$ cat src/rtl/spi_rx_deser.sv
// Oversampling SPI slave deserializer: WORD_W-bit frames out on a valid/ready handshake.
// Define SPI_RX_LSB_FIRST_EN to shift LSB-first; the default build is MSB-first.
`timescale 1ns/1ps
module spi_rx_deser #(
   parameter int WORD_W      = 16,
   parameter int SYNC_STAGES = 2
) (
   input  logic              clk,
   input  logic              rst,
   input  logic              spi_cs_l,
   input  logic              spi_sclk,
   input  logic              spi_data,
   input  logic              rx_ready,
   output logic [WORD_W-1:0] rx_data,
   output logic              rx_valid,
   output logic              frame_err,
   output logic              overrun,
   output logic [4:0]        bit_cnt
);
   typedef enum logic [1:0] {
      ST_IDLE  = 2'd0,
      ST_SHIFT = 2'd1,
      ST_DONE  = 2'd2
   } state_t;

   localparam logic [4:0] LAST_BIT = 5'(WORD_W - 1);

   logic [SYNC_STAGES-1:0] cs_sync_q, cs_sync_d;
   logic [SYNC_STAGES-1:0] sclk_sync_q, sclk_sync_d;
   logic [SYNC_STAGES-1:0] data_sync_q, data_sync_d;
   logic                   cs_dly_q, cs_dly_d, sclk_dly_q, sclk_dly_d;
   logic                   cs_s, sclk_s, data_s;
   logic                   cs_fall_s, cs_rise_s, sclk_rise_s;
   state_t                 state_q, state_d;
   logic [WORD_W-1:0]      shreg_q, shreg_d, rx_data_q, rx_data_d;
   logic [4:0]             bit_cnt_q, bit_cnt_d;
   logic                   extra_q, extra_d, deliver_q, deliver_d, err_pend_q, err_pend_d;
   logic                   rx_valid_q, rx_valid_d, frame_err_q, frame_err_d;
   logic                   overrun_q, overrun_d;

   always_comb begin
      cs_sync_d   = {cs_sync_q[SYNC_STAGES-2:0], spi_cs_l};
      sclk_sync_d = {sclk_sync_q[SYNC_STAGES-2:0], spi_sclk};
      data_sync_d = {data_sync_q[SYNC_STAGES-2:0], spi_data};
      cs_s        = cs_sync_q[SYNC_STAGES-1];
      sclk_s      = sclk_sync_q[SYNC_STAGES-1];
      data_s      = data_sync_q[SYNC_STAGES-1];
      cs_dly_d    = cs_s;
      sclk_dly_d  = sclk_s;
      cs_fall_s   = cs_dly_q & ~cs_s;
      cs_rise_s   = ~cs_dly_q & cs_s;
      sclk_rise_s = ~sclk_dly_q & sclk_s;
   end

   // Frame FSM: cs edges are checked before sclk so chip-select always wins a tie.
   always_comb begin
      state_d    = state_q;
      shreg_d    = shreg_q;
      bit_cnt_d  = bit_cnt_q;
      extra_d    = extra_q;
      deliver_d  = 1'b0;
      err_pend_d = 1'b0;
      case (state_q)
         ST_IDLE: begin
            bit_cnt_d = 5'd0;
            extra_d   = 1'b0;
            if (cs_fall_s) begin
               state_d = ST_SHIFT;
            end else begin
               state_d = ST_IDLE;
            end
         end
         ST_SHIFT: begin
            if (cs_rise_s) begin
               state_d    = ST_IDLE;
               bit_cnt_d  = 5'd0;
               err_pend_d = (bit_cnt_q != 5'd0);
            end else if (sclk_rise_s) begin
`ifdef SPI_RX_LSB_FIRST_EN
               shreg_d = {data_s, shreg_q[WORD_W-1:1]};
`else
               shreg_d = {shreg_q[WORD_W-2:0], data_s};
`endif
               bit_cnt_d = bit_cnt_q + 5'd1;
               if (bit_cnt_q == LAST_BIT) begin
                  deliver_d = 1'b1;
                  state_d   = ST_DONE;
               end else begin
                  state_d = ST_SHIFT;
               end
            end else begin
               state_d = ST_SHIFT;
            end
         end
         ST_DONE: begin
            if (cs_rise_s) begin
               state_d    = ST_IDLE;
               bit_cnt_d  = 5'd0;
               err_pend_d = extra_q;
               extra_d    = 1'b0;
            end else if (sclk_rise_s) begin
               extra_d = 1'b1;
            end else begin
               extra_d = extra_q;
            end
         end
         default: begin
            state_d   = ST_IDLE;
            bit_cnt_d = 5'd0;
            extra_d   = 1'b0;
         end
      endcase
   end

   // Output stage: a finished word lands one cycle after the last shift, so shreg is already frozen in DONE.
   always_comb begin
      rx_data_d   = rx_data_q;
      rx_valid_d  = rx_valid_q;
      overrun_d   = overrun_q;
      frame_err_d = err_pend_q;
      if (deliver_q) begin
         if (!rx_valid_q || rx_ready) begin
            rx_data_d  = shreg_q;
            rx_valid_d = 1'b1;
         end else begin
            overrun_d = 1'b1;
         end
      end else if (rx_valid_q && rx_ready) begin
         rx_valid_d = 1'b0;
      end else begin
         rx_valid_d = rx_valid_q;
      end
   end

   // State registers; the cs synchronizer resets to the deselected level.
   always_ff @(posedge clk or negedge rst) begin
      if (!rst) begin
         cs_sync_q   <= {SYNC_STAGES{1'b1}};
         sclk_sync_q <= {SYNC_STAGES{1'b0}};
         data_sync_q <= {SYNC_STAGES{1'b0}};
         cs_dly_q    <= 1'b1;
         sclk_dly_q  <= 1'b0;
         state_q     <= ST_IDLE;
         shreg_q     <= {WORD_W{1'b0}};
         bit_cnt_q   <= 5'd0;
         extra_q     <= 1'b0;
         deliver_q   <= 1'b0;
         err_pend_q  <= 1'b0;
         rx_data_q   <= {WORD_W{1'b0}};
         rx_valid_q  <= 1'b0;
         frame_err_q <= 1'b0;
         overrun_q   <= 1'b0;
      end else begin
         cs_sync_q   <= cs_sync_d;
         sclk_sync_q <= sclk_sync_d;
         data_sync_q <= data_sync_d;
         cs_dly_q    <= cs_dly_d;
         sclk_dly_q  <= sclk_dly_d;
         state_q     <= state_d;
         shreg_q     <= shreg_d;
         bit_cnt_q   <= bit_cnt_d;
         extra_q     <= extra_d;
         deliver_q   <= deliver_d;
         err_pend_q  <= err_pend_d;
         rx_data_q   <= rx_data_d;
         rx_valid_q  <= rx_valid_d;
         frame_err_q <= frame_err_d;
         overrun_q   <= overrun_d;
      end
   end

   assign rx_data   = rx_data_q;
   assign rx_valid  = rx_valid_q;
   assign frame_err = frame_err_q;
   assign overrun   = overrun_q;
   assign bit_cnt   = bit_cnt_q;
endmodule
$ cat config.mk
export PLATFORM = asap7
export DESIGN_NAME = spi_rx_deser
export DESIGN_NICKNAME = d
export VERILOG_FILES = /design/src/rtl/spi_rx_deser.sv
export SDC_FILE = /design/constraint.sdc
export NUM_CORES = 1
export LEC_CHECK = 0
export CAP_MARGIN = 20
export CORE_ASPECT_RATIO = 1.2
export CORE_MARGIN = 1.2
export CORE_UTILIZATION = 35
export CORNER = TC
export CTS_CLUSTER_DIAMETER = 5
export DETAILED_ROUTE_END_ITERATION = 8
export DONT_BUFFER_PORTS = 1
export PLACE_DENSITY = 0.48
export SKIP_CTS_REPAIR_TIMING = 1
export SLEW_MARGIN = 5
export SYNTH_ARGS = -nofsm -noshare
export SYNTH_HDL_FRONTEND = slang
export SYNTH_SLANG_ARGS = --single-unit
export TNS_END_PERCENT = 5
$ cat constraint.sdc
# times in ps, capacitances in fF
create_clock -name clk -period 240 [get_ports clk]
set_input_delay 60 -clock clk [delete_from_list [all_inputs] [get_ports clk]]
set_output_delay 60 -clock clk [all_outputs]
set_load 1 [all_outputs]
==> flow_metrics.py <==
metrics = {
    "floorplanning": {
        "fp.dieArea_sq_um": 150.3,
        "core_sq_um": 93.82,
        "rows": 39,
        "die_h_um": 13.19,
        "die_w_um": 11.40,
        "io_pins": 30,
        "start_util_pct": 36.22,
    },
    "placement": {
        "gp_congestion": 0.5233,
        "placed_area_sq_um": 38.39,
        "io_buffer_count": 0,
        "dp_cells": 337,
        "place_ws_ps": 12.81,
        "dp_hpwl_um": 385.9,
    },
    "logic_synthesis": {
        "syn_avg_cell_area_sq_um": 0.1634,
        "syn_area_sq_um": 33.99,
        "ys.flop_type": "DFFASRHQNx1",
        "yosysWarnings": 1,
        "ys_ff_latch": 53,
        "yosysUniqueCellTypes": 32,
        "synth_cells": 208,
        "ys_async_sr_fraction_pct": 100.0,
        "yosysSeqAreaShare_pct": 59.12,
    },
    "setup_path": {
        "crit_required_ps": 284,
        "worstReg2RegEnd": "bit_cnt[4]$_DFFE_PN0P_",
        "cp-end-kind": "flip-flop",
        "critPathLaunch": "bit_cnt[0]$_DFFE_PN0P_",
        "worst-path-max-fanout": 4,
        "endpoint": "bit_cnt[4]$_DFFE_PN0P_",
        "rrSetupSlack_ps": 7,
        "crit_arrival_ps": 277,
        "ff2ff_path_depth": 5,
        "rr_startpoint": "bit_cnt[0]$_DFFE_PN0P_",
        "start_kind": "flip-flop",
        "path_class": "flip-flop to flip-flop",
    },
    "worst_hold_path": {
        "hp-class": "input pin to flip-flop",
    },
    "sta": {
        "fin_crit_ps": 232.6,
        "post-route-period-util_pct": 96.91,
        "setup_tns_ps": 0,
        "whs_ps": 7.181,
        "final_max_slew_viol_count": 0,
        "fmax_mhz": 4299,
        "slew_headroom_pct": 70.58,
        "finalSetupViolations": 0,
        "tightestPinTransition_ps": 94.14,
        "finalHoldViolations": 0,
        "setup_slack_ps": 7.411,
        "finalClockSkew_ps": 7.120,
    },
    "run": {
        "drv_cap": 0,
    },
    "clock_tree": {
        "clkLatencyLatePin_ps": 59,
        "h-tree-depth": 2,
        "cts-root-buf": "BUFx2",
        "clockBufferDepth": 2,
        "cts_made_buffers": 5,
        "clk_pin_slew_ps": 46,
        "cts_sinks": 53,
        "cts_tree": "done",
    },
    "finish": {
        "fin_area_sq_um": 39.89,
        "n_antenna_cell": 0,
        "syn_to_final_growth_pct": 17.37,
        "post-route-util_pct": 42.52,
        "nNetsFinal": 282,
        "final_cell_mix": "DFFASRHQNx1 (53), TIEHIx1 (53), INVx1 (30)",
        "drive_gt1_share_pct": 23.47,
        "instances_no_fill": 355,
    },
    "pwr": {
        "total_leakage_power_nw": 24.54,
        "vdd_drop_max_v": 0.002993,
        "p_total_uw": 505.7,
        "pwr_density_cell_mw_per_mm2": 12680,
    },
    "grt": {
        "grtUsageTotal_pct": 4.591,
        "grt_pass1_wl_um": 876,
        "grt_max_degree": 54,
        "grt_pass1_vias": 1786,
        "grt_remaining_overflow": 0,
    },
    "route": {
        "vias_per_cell": 5.685,
        "finalWirelength_um": 542,
        "wl_per_cell_um": 1.527,
        "drc": 0,
        "drtPass1Iterations": 4,
        "drtIter0Drc": 36,
        "drtAntennaViolNets": 0,
        "vias": 2018,
    },
    "run_status": {
        "run_status": "complete, no violations",
    },
}
cells by family after synthesis:
group / synth area share, %
AND/OR/NAND/NOR: 16.95
other: 0.1287
flip-flops: 59.12
buffers and inverters: 7.250
AO/OA/AOI/OAI: 16.56
critical path: stages, from the launching register on:
cell and delay (ps):
DFFASRHQNx1 75, BUFx3 29, NOR3x1 23, AND2x2 32, AND4x1 34, AO221x2 24
power by group:
group | switching [mW] | internal [mW]
registers | 0.0452 | 0.266
clock network | 0.0798 | 0.0315
logic | 0.0467 | 0.0367
total | 0.172 | 0.334
registers in the layout, indices dropped and copies added (netlist names):
name	cells
overrun	1
bit_cnt	5
sclk_dly_q	1
data_sync_q	2
rx_valid	1
sclk_sync_q	2
rx_data	16
shreg_q	16
cs_dly_q	1
deliver_q	1
state_q	2
err_pend_q	1
frame_err	1
cs_sync_q	2
extra_q	1
synth_stat cells (3+ instances only):
cell	count	area, sq um
AND3x1	19	1.662
BUFx2	4	0.2916
DFFASRHQNx1	53	20.09
OA21x2	17	1.735
AND2x2	7	0.6124
AOI21x1	17	1.983
OA211x2	3	0.3499
NAND2x1	20	1.750
AO21x1	5	0.4374
INVx1	33	1.443
NOR2x1	3	0.2624
how the worst min path moves through the flow:
stage,start,to,cells past startpoint
final,rx_ready,overrun$_DFFE_PN0P_,2
after global routing,spi_data,data_sync_q[0]$_DFF_PN0_,2
after CTS,rst,rx_data[6]$_DFFE_PN0P_,0
after detailed placement,rst,rx_data[5]$_DFFE_PN0P_,0
after global placement,rst,rx_data[4]$_DFFE_PN0P_,0
after floorplan,rst,cs_dly_q$_DFF_PN1_,0
area by class of cell:
cell class	count	area (sq um)
Clock buffer	7	0.5103
Clock inverter	1	0.08748
Fill cell	478	53.93
Inverter	35	1.633
Multi-Input combinational cell	111	11.39
Sequential cell	53	20.09
Tap cell	78	2.274
Tie cell	53	2.318
Timing Repair Buffer	17	1.589
per-layer routing:
metal	vias up	share of wire, %	global-route usage, %	routed length, um
M4	22	7.6	1.976	41
M2	1156	37	9.894	203
M7	-	0	0	0
M3	80	51	9.003	277
M5	0	3.7	1.665	20
M1	760	-	-	-
M6	0	0	0	0
No activity file was read; power rests on OpenSTA's default activity.
